--- src/rtl/udc_pkg.sv ---
// Shared definitions for the modulus up/down counter: direction and mode
// encodings plus the per-cycle event record.
package udc_pkg;

  localparam logic UDC_UP   = 1'b1;
  localparam logic UDC_DOWN = 1'b0;
  localparam logic UDC_WRAP = 1'b0;
  localparam logic UDC_SAT  = 1'b1;

  // Boundary events produced by one step attempt.
  typedef struct packed {
    logic ovf;  // up step attempted at or above max_val
    logic unf;  // down step attempted at zero
  } udc_evt_t;

endpackage

--- src/rtl/udc_next_state.sv ---
// Combinational next-count and event logic for the modulus up/down counter.
// Priority is clr > load > en; with none asserted the count holds.
module udc_next_state
  import udc_pkg::*;
#(
  parameter int          N       = 8,
  parameter int unsigned RST_VAL = 0
) (
  input  logic [N-1:0] count,
  input  logic [N-1:0] max_val,
  input  logic         up_down,
  input  logic         sat_mode,
  input  logic         en,
  input  logic         load,
  input  logic [N-1:0] load_val,
  input  logic         clr,
  output logic [N-1:0] next_count,
  output udc_evt_t     evt
);

  localparam logic [N-1:0] RST_COUNT = N'(RST_VAL);
  localparam logic [N-1:0] ONE       = N'(1);

  // Select the next count and flag any attempted step past a bound.
  always_comb begin
    next_count = count;
    evt        = '0;
    if (clr) begin
      next_count = RST_COUNT;
    end else if (load) begin
      // A loaded value never lands outside the current range.
      next_count = (load_val > max_val) ? max_val : load_val;
    end else if (en) begin
      if (up_down == UDC_UP) begin
        if (count < max_val) begin
          next_count = count + ONE;
        end else begin
          evt.ovf    = 1'b1;
          next_count = (sat_mode == UDC_SAT) ? max_val : '0;
        end
      end else begin
        if (count == '0) begin
          evt.unf    = 1'b1;
          next_count = (sat_mode == UDC_SAT) ? '0 : max_val;
        end else if (count > max_val) begin
          // max_val was lowered under us: pull back into range silently.
          next_count = max_val;
        end else begin
          next_count = count - ONE;
        end
      end
    end
  end

endmodule

--- src/rtl/mod_updown_counter.sv ---
// Up/down counter over the runtime range 0..max_val with wrap or saturate
// behaviour, terminal-count output and overflow/underflow reporting.
module mod_updown_counter
  import udc_pkg::*;
#(
  parameter int          N       = 8,
  parameter int unsigned RST_VAL = 0
) (
  input  logic         clk,
  input  logic         rst,
  input  logic         en,
  input  logic         up_down,
  input  logic         clr,
  input  logic         load,
  input  logic [N-1:0] load_val,
  input  logic [N-1:0] max_val,
  input  logic         sat_mode,
  input  logic         flag_clr,
  output logic [N-1:0] count,
  output logic         tc,
  output logic         ovf_p,
  output logic         unf_p,
  output logic         ovf_sticky,
  output logic         unf_sticky
);

  localparam logic [N-1:0] RST_COUNT = N'(RST_VAL);

  logic [N-1:0] count_q, count_d;
  logic         ovf_p_q, ovf_p_d;
  logic         unf_p_q, unf_p_d;
  logic         ovf_sticky_q, ovf_sticky_d;
  logic         unf_sticky_q, unf_sticky_d;
  udc_evt_t     evt;

  udc_next_state #(
    .N       (N),
    .RST_VAL (RST_VAL)
  ) u_next_state (
    .count      (count_q),
    .max_val    (max_val),
    .up_down    (up_down),
    .sat_mode   (sat_mode),
    .en         (en),
    .load       (load),
    .load_val   (load_val),
    .clr        (clr),
    .next_count (count_d),
    .evt        (evt)
  );

  // Event pulses last one cycle; sticky flags set on an event, which beats flag_clr.
  always_comb begin
    ovf_p_d      = evt.ovf;
    unf_p_d      = evt.unf;
    ovf_sticky_d = evt.ovf | (ovf_sticky_q & ~flag_clr);
    unf_sticky_d = evt.unf | (unf_sticky_q & ~flag_clr);
  end

  // State registers with asynchronous reset.
  always_ff @(posedge clk or posedge rst) begin
    if (rst) begin
      count_q      <= RST_COUNT;
      ovf_p_q      <= 1'b0;
      unf_p_q      <= 1'b0;
      ovf_sticky_q <= 1'b0;
      unf_sticky_q <= 1'b0;
    end else begin
      count_q      <= count_d;
      ovf_p_q      <= ovf_p_d;
      unf_p_q      <= unf_p_d;
      ovf_sticky_q <= ovf_sticky_d;
      unf_sticky_q <= unf_sticky_d;
    end
  end

  // Terminal count follows the registered count and live direction/bound.
  always_comb begin
    tc = ((up_down == UDC_UP) && (count_q >= max_val)) ||
         ((up_down == UDC_DOWN) && (count_q == '0));
  end

  assign count      = count_q;
  assign ovf_p      = ovf_p_q;
  assign unf_p      = unf_p_q;
  assign ovf_sticky = ovf_sticky_q;
  assign unf_sticky = unf_sticky_q;

endmodule

--- config.mk ---
export PLATFORM = ihp-sg13g2
export DESIGN_NAME = mod_updown_counter
export DESIGN_NICKNAME = d
export VERILOG_FILES = /design/src/rtl/udc_pkg.sv /design/src/rtl/udc_next_state.sv /design/src/rtl/mod_updown_counter.sv
export SDC_FILE = /design/constraint.sdc
export NUM_CORES = 1
export LEC_CHECK = 0
export ABC_CLOCK_PERIOD_IN_PS = 1500
export BUFFER_PORTS_ARGS = -buffer_cell sg13g2_buf_2
export CAP_MARGIN = 20
export CORE_ASPECT_RATIO = 0.9
export CORE_MARGIN = 20
export CORE_UTILIZATION = 28
export CTS_CLUSTER_SIZE = 8
export DETAILED_ROUTE_END_ITERATION = 10
export HOLD_SLACK_MARGIN = 0.05
export SYNTH_ARGS = -nofsm -noshare
export SYNTH_HDL_FRONTEND = slang
export SYNTH_SLANG_ARGS = --single-unit
--- constraint.sdc ---
create_clock -name clk -period 1.5 [get_ports clk]
set_input_delay 0.15 -clock clk [delete_from_list [all_inputs] [get_ports clk]]
set_output_delay 0.15 -clock clk [all_outputs]
set_load 0.1 [all_outputs]
--- ihp-sg13g2_excerpts/config.mk ---
# From ihp-sg13g2/config.mk (excerpt)
# A value set with ?= is a default, which the design's own settings replace.
export DONT_USE_CELLS += \
sg13g2_lgcp_1 \
sg13g2_sighold \
sg13g2_slgcp_1 \
sg13g2_dfrbp_2
export MIN_ROUTING_LAYER    ?= Metal2
export MAX_ROUTING_LAYER    ?= Metal5
--- ihp-sg13g2_excerpts/tech.lef ---
# From ihp-sg13g2/lef/sg13g2_tech.lef (excerpt)
LAYER Metal1
  TYPE ROUTING ;
  DIRECTION HORIZONTAL ;
  PITCH 0.42 ;
  WIDTH 0.16 ;
END Metal1
LAYER Metal2
  TYPE ROUTING ;
  DIRECTION VERTICAL ;
  PITCH 0.48 ;
  WIDTH 0.20 ;
END Metal2
LAYER Metal3
  TYPE ROUTING ;
  DIRECTION HORIZONTAL ;
  PITCH 0.42 ;
  WIDTH 0.20 ;
END Metal3
LAYER Metal4
  TYPE ROUTING ;
  DIRECTION VERTICAL ;
  PITCH 0.48 ;
  WIDTH 0.20 ;
END Metal4
LAYER Metal5
  TYPE ROUTING ;
  DIRECTION HORIZONTAL ;
  PITCH 0.42 ;
  WIDTH 0.20 ;
END Metal5
# From ihp-sg13g2/lef/sg13g2_stdcell.lef (excerpt)
SITE CoreSite
  CLASS CORE ;
  SIZE 0.48 BY 3.78 ;
END CoreSite
--- ihp-sg13g2_excerpts/setRC.tcl ---
# From ihp-sg13g2/setRC.tcl (excerpt)
# kohm/um and pF/um, for estimates until the routed wires are extracted.
set_layer_rc -layer Metal2 -resistance 2.53519E-03 -capacitance 1.69121E-04
set_layer_rc -layer Metal3 -resistance 1.54329E-03 -capacitance 1.82832E-04
set_layer_rc -layer Metal4 -resistance 6.31424E-04 -capacitance 1.66454E-04
set_layer_rc -layer Metal5 -resistance 6.84051E-04 -capacitance 8.57431E-05
set_wire_rc -signal -resistance 2.07259E-03 -capacitance 1.73072E-04
set_wire_rc -clock -resistance 2.48603E-03 -capacitance 1.44812E-04
--- ihp-sg13g2_excerpts/cells.lib ---
/* An excerpt, not the whole library; the values are those that the flow read. Cells: for some kinds
   of gate, the type with the most instances after synthesis of run 1. Some cells of the worst setup
   path after layout of run 1 are included. Some of that path's arcs have their delay table, with
   only the index points near the path's slews and loads. Of an arc's conditions, only those that
   set its delay on the path are kept. Further tables are examples, with their first few index
   points only. Everything else is left out. */
/* ihp-sg13g2/lib/sg13g2_stdcell_typ_1p20V_25C.lib */
library (sg13g2_stdcell_typ_1p20V_25C) {
  delay_model : table_lookup;
  capacitive_load_unit (1,pf);
  leakage_power_unit : "1pW";
  time_unit : "1ns";
  voltage_unit : "1V";
  nom_temperature : 25;
  nom_voltage : 1.2;
  operating_conditions (sg13g2_stdcell_typ_1p20V_25C) {
    process : 1;
    temperature : 25;
    voltage : 1.2;
  }
  power_lut_template (POWER_7x7ds1) {
    variable_1 : input_transition_time;
    variable_2 : total_output_net_capacitance;
  }
  lu_table_template (TIMING_DELAY_7x7ds1) {
    variable_1 : input_net_transition;
    variable_2 : total_output_net_capacitance;
  }
  cell (sg13g2_a221oi_1) {
    area : 14.5152;
    pin (Y) {
      direction : "output";
      function : "!((A1*A2)+(B1*B2)+C1)";
      timing () {
        related_pin : "B2";
        timing_sense : negative_unate;
        timing_type : combinational;
        when : "(A1 * !A2 * B1 * !C1)";
        cell_fall (TIMING_DELAY_7x7ds1) {
          index_1 ("0.0186, 0.0966");
          index_2 ("0.001, 0.0234, 0.039");
          values ( \
            "0.0498867, 0.144557, 0.208951", \
            "0.0800068, 0.18212, 0.247017" \
          );
        }
      }
    }
    pin (A1) {
      direction : "input";
      capacitance : 0.00296655;
    }
    pin (A2) {
      direction : "input";
      capacitance : 0.00300247;
    }
    pin (B1) {
      direction : "input";
      capacitance : 0.00292453;
    }
    pin (B2) {
      direction : "input";
      capacitance : 0.00302059;
    }
    pin (C1) {
      direction : "input";
      capacitance : 0.0028559;
    }
  }
  cell (sg13g2_and2_2) {
    area : 10.8864;
    pin (X) {
      direction : "output";
      function : "(A*B)";
      timing () {
        related_pin : "A";
        timing_sense : positive_unate;
        timing_type : combinational;
        cell_fall (TIMING_DELAY_7x7ds1) {
          index_1 ("0.0186, 0.0966");
          index_2 ("0.001, 0.0468");
          values ( \
            "0.0697202, 0.133796", \
            "0.107872, 0.173003" \
          );
        }
      }
    }
    pin (A) {
      direction : "input";
      capacitance : 0.00253864;
    }
    pin (B) {
      direction : "input";
      capacitance : 0.00255322;
    }
  }
  cell (sg13g2_buf_2) {
    area : 9.072;
    pin (X) {
      direction : "output";
      function : "A";
      timing () {
        related_pin : "A";
        timing_sense : positive_unate;
        timing_type : combinational;
        cell_fall (TIMING_DELAY_7x7ds1) {
          index_1 ("0.0186, 0.0966");
          index_2 ("0.001, 0.0468");
          values ( \
            "0.0610477, 0.122568", \
            "0.0973287, 0.160149" \
          );
        }
      }
    }
    pin (A) {
      direction : "input";
      capacitance : 0.00261926;
    }
  }
  cell (sg13g2_dfrbpq_2) {
    area : 50.8032;
    pin (Q) {
      direction : "output";
      function : "IQ";
      timing () {
        related_pin : "CLK";
        timing_sense : non_unate;
        timing_type : rising_edge;
        cell_rise (TIMING_DELAY_7x7ds1) {
          index_1 ("0.0186, 0.0966");
          index_2 ("0.001, 0.0468, 0.078");
          values ( \
            "0.167479, 0.239245, 0.282804", \
            "0.205028, 0.276785, 0.320311" \
          );
        }
      }
    }
    pin (CLK) {
      direction : "input";
      capacitance : 0.00277906;
    }
    pin (D) {
      direction : "input";
      capacitance : 0.00142328;
    }
    pin (RESET_B) {
      direction : "input";
      capacitance : 0.00513072;
    }
    ff (IQ,IQN) {
      clear : "RESET_B'";
      clocked_on : "CLK";
      next_state : "D";
    }
  }
  cell (sg13g2_inv_1) {
    area : 5.4432;
    cell_leakage_power : 63.0032;
    pin (Y) {
      direction : "output";
      function : "!(A)";
    }
    pin (A) {
      direction : "input";
      capacitance : 0.00286745;
    }
  }
  cell (sg13g2_nand2_1) {
    area : 7.2576;
    cell_leakage_power : 81.2456;
    pin (Y) {
      direction : "output";
      function : "!(A*B)";
      internal_power () {
        related_pin : "B";
        rise_power (POWER_7x7ds1) {
          index_1 ("0.0186, 0.0966, 0.174");
          index_2 ("0.001, 0.0234");
          values ( \
            "0.00191815, 0.00206323", \
            "0.00176814, 0.00192937", \
            "0.00188254, 0.00186873" \
          );
        }
      }
    }
    pin (A) {
      direction : "input";
      capacitance : 0.00288593;
    }
    pin (B) {
      direction : "input";
      capacitance : 0.00297812;
    }
  }
  cell (sg13g2_nand3b_1) {
    area : 12.7008;
    pin (Y) {
      direction : "output";
      function : "!(!A_N*B*C)";
      timing () {
        related_pin : "A_N";
        timing_sense : positive_unate;
        timing_type : combinational;
        cell_rise (TIMING_DELAY_7x7ds1) {
          index_1 ("0.0186, 0.0966, 0.174");
          index_2 ("0.001, 0.0234");
          values ( \
            "0.0549079, 0.1195", \
            "0.088347, 0.153572", \
            "0.109583, 0.17525" \
          );
        }
      }
    }
    pin (A_N) {
      direction : "input";
      capacitance : 0.00222256;
    }
    pin (B) {
      direction : "input";
      capacitance : 0.00297309;
    }
    pin (C) {
      direction : "input";
      capacitance : 0.00298984;
    }
  }
  cell (sg13g2_nor2_2) {
    area : 10.8864;
    pin (Y) {
      direction : "output";
      function : "!(A+B)";
      timing () {
        related_pin : "B";
        timing_sense : negative_unate;
        timing_type : combinational;
        cell_rise (TIMING_DELAY_7x7ds1) {
          index_1 ("0.0186, 0.0966");
          index_2 ("0.001, 0.0234, 0.039");
          values ( \
            "0.0310609, 0.0993172, 0.144975", \
            "0.0515849, 0.133242, 0.179925" \
          );
        }
      }
    }
    pin (A) {
      direction : "input";
      capacitance : 0.00580332;
    }
    pin (B) {
      direction : "input";
      capacitance : 0.00560432;
    }
  }
  cell (sg13g2_o21ai_1) {
    area : 9.072;
    cell_leakage_power : 126.64;
    pin (Y) {
      direction : "output";
      function : "!((A1+A2)*B1)";
      internal_power () {
        related_pin : "B1";
        rise_power (POWER_7x7ds1) {
          index_1 ("0.0186, 0.0966, 0.174");
          index_2 ("0.001, 0.0234, 0.039");
          values ( \
            "0.00172614, 0.00224959, 0.00224182", \
            "0.00156982, 0.00200902, 0.00204874", \
            "0.00172095, 0.00186158, 0.00200056" \
          );
        }
      }
    }
    pin (A1) {
      direction : "input";
      capacitance : 0.00337155;
    }
    pin (A2) {
      direction : "input";
      capacitance : 0.0033406;
    }
    pin (B1) {
      direction : "input";
      capacitance : 0.00320963;
    }
  }
}
* Cells and area after synthesis of run 1, for the excerpt's cell types
** Instances and area
- o21ai_1 :: number 31, area of all instances 281.2 um^2
- nand2_1 :: number 20, area of all instances 145.2 um^2
- inv_1 :: number 20, area of all instances 108.9 um^2
- a221oi_1 :: number 7, area of all instances 101.6 um^2
- nand3b_1 :: number 3, area of all instances 38.1 um^2
- nor2_2 :: number 1, area of all instances 10.9 um^2
- buf_2 :: number 1, area of all instances 9.1 um^2
- other types (30) :: number 157, area of all instances 2258.6 um^2
- all cells :: number 240, area of all instances 2953.5 um^2

* Worst setup path after layout of run 1, arc by arc
Loads are pin plus wire capacitance. Wire resistance can move a delay away from a plain table lookup.
** Launch
- Path type :: flip-flop to output port
- Launch clock arrival :: 0.1664 ns
** Arcs
- dfrbpq_2 :: pins CLK -> Q, edge in and out rise -> rise, wire delay to the input 0.0000 ns, input transition 0.0406 ns, output load 0.0308 pF, arc delay 0.2244 ns, output arrival 0.3907 ns
- nand2b_1 :: pins B -> Y, edge in and out rise -> fall, wire delay to the input 0.0008 ns, input transition 0.0735 ns, output load 0.0082 pF, arc delay 0.0876 ns, output arrival 0.4792 ns
- a221oi_1 :: pins B1 -> Y, edge in and out fall -> rise, wire delay to the input 0.0001 ns, input transition 0.0639 ns, output load 0.0041 pF, arc delay 0.1391 ns, output arrival 0.6183 ns
- nand3b_1 :: pins A_N -> Y, edge in and out rise -> rise, wire delay to the input 0.0000 ns, input transition 0.1210 ns, output load 0.0052 pF, arc delay 0.1074 ns, output arrival 0.7257 ns
- a221oi_1 :: pins B2 -> Y, edge in and out rise -> fall, wire delay to the input 0.0000 ns, input transition 0.0517 ns, output load 0.0051 pF, arc delay 0.0806 ns, output arrival 0.8064 ns
- buf_2 :: pins A -> X, edge in and out fall -> fall, wire delay to the input 0.0001 ns, input transition 0.0800 ns, output load 0.0172 pF, arc delay 0.1115 ns, output arrival 0.9180 ns
- buf_8 :: pins A -> X, edge in and out fall -> fall, wire delay to the input 0.0003 ns, input transition 0.0396 ns, output load 0.0372 pF, arc delay 0.0857 ns, output arrival 1.0040 ns
- and2_2 :: pins A -> X, edge in and out fall -> fall, wire delay to the input 0.0006 ns, input transition 0.0291 ns, output load 0.0146 pF, arc delay 0.0939 ns, output arrival 1.0984 ns
- buf_8 :: pins A -> X, edge in and out fall -> fall, wire delay to the input 0.0002 ns, input transition 0.0393 ns, output load 0.0185 pF, arc delay 0.0791 ns, output arrival 1.1777 ns
- nor2_2 :: pins B -> Y, edge in and out fall -> rise, wire delay to the input 0.0001 ns, input transition 0.0230 ns, output load 0.0188 pF, arc delay 0.0869 ns, output arrival 1.2647 ns
- buf_16 :: pins A -> X, edge in and out rise -> rise, wire delay to the input 0.0002 ns, input transition 0.0958 ns, output load 0.1030 pF, arc delay 0.1130 ns, output arrival 1.3779 ns
** End of the path
- Data arrival time :: 1.3795 ns
- Required time :: 1.3500 ns
- Setup slack :: -0.0295 ns

==> reports/results.ini, run 1 <==
[timing]
skew_ns = 0.00312
drv_fanout = 0
maxSlewViolCount = 0
fin_crit_ns = 1.53
slew_headroom = 0.847
fmax_mhz = 654
setup_viol = 4
grt_setup_unrepaired = yes
fin_ws_ns = -0.0295
holdWs_ns = 0.178
tightest_slew_ns = 0.382
fin_crit_sh = 1.02
finalHoldViolations = 0

[synthesis]
syn_area_um2 = 2950
synth_simple_gate_area_share = 0.302
synthTopCellsByArea = dfrbpq_1, o21ai_1, nand2b_1
synth_compound_area_frac = 0.251
synth_cell_types = 37
synth_comb_area_leader = simple AND/OR/NAND/NOR gates
synth_cells = 240
synthesis.nets = 264
syn_avg_cell_area_um2 = 12.3
synth_top_area_frac = 0.199
synthMuxAreaShare = 0.0633
synth_xor_area_frac = 0.0688
synth-seq-cells = 12
yosys_warnings = 1
yosys.area.top_type = dfrbpq_1
ys_seq_area_frac = 0.199

[min_path]
min_from = flag_clr
hold_end = ovf_sticky$_DFF_PP0_
hold_depth = 3
worst_hold_path_type = in2reg

[clock_network]
cts.sinks = 12
cts_buffer_depth = 2
cts_tree = done
cts.hold.buffers_added = 0
cts_inserted_buffers = 3
clkSlewWorstSetupHoldPaths_ns = 0.04
clockRootBuffer = buf_4
htreeDepth = 1
clock_latency_ns = 0.17

[grt]
grt_use_total = 0.0521
antenna_found_initial = 0
grt_max_degree = 9
grt_overflow = 0
grt_pass1_wl_mm = 12.4
first_global_vias = 2007

[final_layout]
layout_commonest_cell = buf_1
area_growth_pct = 23.0
seq_area_um2 = 602
diodes = 0
final_nets = 346
final_cell_mix = buf_1, buf_2, o21ai_1
multi_input_area_um2 = 2050
fillers = 709
drive_gt1_frac = 0.234

[power]
leakage_nw = 424
p_total_mw = 1.21
comb_power_share = 0.478
p_int_mw = 0.784
p_per_area_nw_per_um2 = 333
max-vdd-ir-drop_mv = 4.19
switching_share = 0.351
p_clk_frac = 0.119
power.switching_mw = 0.424
seqPwrFrac = 0.403

[floorplanning]
tapCellCount = 0
start_util = 0.289
die_w_um = 148
coreArea_um2 = 10200
die_h_um = 137
ioPinCount = 37
row_count = 25
die_area_um2 = 20400

[routing]
wl_metal4_um = 373
ant_nets = 0
drt_iter0_drc = 109
wl_per_cell_um = 24.9
drc = 0
vias = 1952
wl_mm = 7.98
first_pass_iters = 4
routedLengthmetal2_mm = 3.60
wl_metal3_mm = 4.01
vias_per_cell = 6.08

[setup_path]
worst_setup_path_end_kind = output port
path_cells = nand2b_1 -> a221oi_1 -> nand3b_1 -> a221oi_1 -> buf_2 -> buf_8 -> and2_2 -> buf_8 -> nor2_2 -> buf_16
startpoint = count[2]$_DFFE_PP0P_
r2r_slack_ns = -0.03
reg2reg_depth = 12
cpPeakStageDelay_ns = 0.22
cp.required_ns = 1.35
cp.arrival_ns = 1.38
cp_max_fo = 8
r2r-end = count[1]$_DFFE_PP0P_
criticalPathCategory = reg2out
cp_slowest_cell = dfrbpq_2
r2r_start = count[3]$_DFFE_PP0P_
cp-start-kind = flip-flop

[job]
maxCapViolations = 0

[outcome]
failed_checks = negative setup slack
outcome = complete, but fails checks

[place]
place.gp.congestion = 0.515
io_buffers = 36
preCtsSetupSlack_ns = -0.0722
dp_hpwl_mm = 6.56

[Yosys cell counts]
| cell | n |
|---|---|
| mux2_1 | 7 |
| and3_1 | 2 |
| nor2b_1 | 8 |
| a221oi_1 | 7 |
| inv_1 | 20 |
| nand4_1 | 3 |
| nor2_2 | 1 |
| xor2_1 | 6 |
| and4_1 | 2 |
| nand2b_1 | 18 |
| and4_2 | 1 |
| a21oi_1 | 16 |
| and2_1 | 9 |
| nand2_1 | 20 |
| buf_4 | 3 |
| buf_8 | 4 |
| xnor2_1 | 8 |
| a21oi_2 | 1 |
| inv_2 | 2 |
| mux2_2 | 3 |
| buf_1 | 4 |
| nor2_1 | 15 |
| o21ai_1 | 31 |
| nor3_2 | 1 |
| buf_16 | 1 |
| nand3b_1 | 3 |
| nor4_2 | 1 |
| or3_2 | 1 |
| buf_2 | 1 |
| dfrbpq_1 | 12 |
| or2_2 | 1 |
| nor3_1 | 2 |
| nand3_1 | 6 |
| or2_1 | 1 |
| a22oi_1 | 10 |
| nor4_1 | 2 |
| a21o_1 | 7 |
[routing by layer]
layer   global-route usage  vias to the layer above  share of wire
Metal5                   0                        -              0
Metal4                   0                        0          0.047
Metal3              0.0947                       66           0.50
Metal2               0.115                      880           0.45
Metal1                   -                     1006              -
[power by group through the flow]
| stage | clock [mW] | sequential (mW) | combinational [mW] |
|---|---|---|---|
| after detailed placement | 0 | 0.494 | 0.535 |
| after CTS | 0.148 | 0.486 | 0.557 |
| after floorplan | 0 | 0.566 | 0.314 |
| after global placement | 0 | 0.494 | 0.529 |
| after global routing | 0.161 | 0.489 | 0.623 |
| final | 0.144 | 0.487 | 0.577 |
[repair_timing]
item                       in CTS  in global routing
pin swaps                       8                  8
cloned                          0                  0
setup endpoints to repair       3                  9
resized for setup               2                  8
setup buffers                  11                  5
[final cells by class]
cell class,instances,share of cell area
clock buffer,4,0.0140
inverter,22,0.0344
multi-input combinational,193,0.564
sequential,12,0.166
timing repair buffer,90,0.222
[critical path: cells and delay by family (launching register included)]
family | cells | cell delay (ns)
flip-flops | 1 | 0.22
AND/OR/NAND/NOR | 4 | 0.38
buffers and inverters | 4 | 0.39
AO/OA/AOI/OAI | 2 | 0.22
[metrics by stage]
stage          TNS (ns)  utilization  cells  cell area, um2
6_report        -0.0750        0.356    321            3630
2_1_floorplan    -0.312            -    240            2990
3_5_place_dp     -0.180        0.337    302            3440
5_1_grt          -0.668        0.356    321            3630
4_1_cts         -0.0582        0.350    317            3580
3_3_place_gp   -0.00673        0.337    302            3440
[sequential cells by signal, indices dropped and copies added (netlist names)]
name / count
count: 8
ovf_sticky: 1
unf_p: 1
ovf_p: 1
unf_sticky: 1
[how the worst max path moves through the flow]
stage                                 endpoint
final                                       tc
after global routing      count[3]$_DFFE_PP0P_
after global placement    count[3]$_DFFE_PP0P_
after detailed placement  count[7]$_DFFE_PP0P_
after floorplan           count[7]$_DFFE_PP0P_
after CTS                                   tc
[kinds of logic after synthesis]
kind of cell,count (synthesis)
buf+inv,35
mux,10
simple gates,97
xor+xnor,14
flops,12
compound gates,72
Note: power is estimated with default switching activity, not from simulation.
==> run 2, diff against run 1 <==
CAP_MARGIN = 15   (was 20)
SKIP_CTS_REPAIR_TIMING = 1   (was default)
==> run 2 against run 1 <==
The run still ends with negative setup slack unresolved. Utilization up 0.30 points. Total power grew 0.93%. First-iteration DRC count decreased by 17%. Fmax is 1.5% lower. Highest routed layer is now Metal5. Clock-buffer cell count unchanged. Sequential share of layout area is 0.14 points lower.
==> reports/results.ini, run 2 (synthesis results as in run 1) <==
[place]
preCtsSetupSlack_ns = -0.0722
place.gp.congestion = 0.515
dp_cells = 302
dp_hpwl_mm = 6.56
io_buffers = 36

[grt]
grt_overflow = 0
grt_pass1_wl_mm = 12.1
grt_use_total = 0.0509
first_global_vias = 1977
grt_max_degree = 9
antenna_found_initial = 0

[timing]
fin_crit_ns = 1.55
drv_fanout = 0
skew_ns = 0.00415
finalHoldViolations = 0
fin_setup_tns_ns = -0.175
slew_headroom = 0.842
tightest_slew_ns = 0.395
setup_viol = 6
fin_crit_sh = 1.04
fmax_mhz = 644
fin_ws_ns = -0.0533
grt_setup_unrepaired = yes
maxSlewViolCount = 0

[floorplanning]
ioPinCount = 37
die_h_um = 137
tapCellCount = 0
coreArea_um2 = 10200
start_util = 0.289
die_area_um2 = 20400
row_count = 25
die_w_um = 148

[routing]
routedLengthmetal2_mm = 3.83
vias_per_cell = 6.03
first_pass_iters = 4
ant_nets = 0
wl_metal3_mm = 3.97
wl_per_cell_um = 24.9
drc = 0
drt_iter0_drc = 90
wl_metal4_um = 143
wl_mm = 7.95
vias = 1924

[final_layout]
final_cell_mix = buf_1, buf_2, o21ai_1
stdcell_count = 319
layout_commonest_cell = buf_1
area_growth_pct = 24.1
diodes = 0
post-route-util = 0.359
largest_reg_flops = 8
final_nets = 344
drive_gt1_frac = 0.245

[clock_network]
clockRootBuffer = buf_4
cts_buffer_depth = 2
cts_tree = done
htreeDepth = 1
clkSlewWorstSetupHoldPaths_ns = 0.05
cts_inserted_buffers = 3
clock_latency_ns = 0.17
cts.sinks = 12

[min_path]
worst_hold_path_type = in2reg

[setup_path]
cp-start-kind = flip-flop
cp_max_fo = 8
cp.arrival_ns = 1.40
worst_setup_path_end_kind = output port
criticalPathCategory = reg2out
cp.required_ns = 1.35

[outcome]
outcome = complete, but fails checks
failed_checks = negative setup slack

[power]
p_per_area_nw_per_um2 = 333
p_total_mw = 1.22
max-vdd-ir-drop_mv = 4.14
leakage_nw = 423

[job]
maxCapViolations = 0

-- run 2: changes by cell type in the layout (fill, tap and decap cells not counted) --
cell / delta
a21oi_1: -4
a21oi_2: +4
buf_1: -1
buf_2: -2
buf_4: -1
buf_8: +2
inv_1: +1
inv_2: -1
nor2_1: -1
nor2_2: +1
-- run 2: layout make-up --
cell class	count	area, um2
clock buffers	4	50.8
fillers	711	6540
inverters	22	123
multi-input cells	193	2080
flip-flops and latches	12	602
repair buffers	88	813
-- run 2: final timing paths --
| check | cells after the start | startpoint | slack [ns] | end |
|---|---|---|---|---|
| setup / recovery | 10 | count[2]$_DFFE_PP0P_ | -0.05 | tc |
| hold / removal | 3 | flag_clr | 0.18 | ovf_sticky$_DFF_PP0_ |
| setup reg to reg | 10 | count[2]$_DFFE_PP0P_ | -0.04 | count[3]$_DFFE_PP0P_ |
| hold reg to reg | 2 | ovf_sticky$_DFF_PP0_ | 0.30 | ovf_sticky$_DFF_PP0_ |
| max in group asynchronous | 3 | rst | 0.93 | count[3]$_DFFE_PP0P_ |
| min in group asynchronous | 2 | rst | 0.34 | count[6]$_DFFE_PP0P_ |
-- run 2: worst max-delay path, stage by stage, from the launching register on --
cell and delay (ns):
dfrbpq_2 0.24, nand2b_1 0.09, a221oi_1 0.15, nand3b_1 0.10, a221oi_1 0.08, buf_2 0.11, buf_8 0.08, and2_2 0.09
buf_8 0.08, nor2_2 0.09, buf_16 0.11
-- run 2: metrics by stage --
step | area (um2) | hold slack [ns]
6_report | 3670 | 0.176
5_1_grt | 3670 | 0.188
4_1_cts | 3490 | 0.174
3_5_place_dp | 3440 | 0.293
3_3_place_gp | 3440 | 0.285
2_1_floorplan | 2990 | 0.232
-- run 2: per-layer routing --
metal / track usage / up-vias / part of all wire
Metal3: 0.0944 / 42 / 0.50
Metal4: 0 / 2 / 0.018
Metal2: 0.110 / 874 / 0.48
Metal1: - / 1006 / -
Metal5: 0 / - / 0.0010
-- run 2: power breakdown --
group          internal (mW)  switching, mW  total, mW
Sequential             0.466         0.0214      0.488
Combinational          0.243          0.343      0.586
Clock                 0.0810         0.0643      0.146
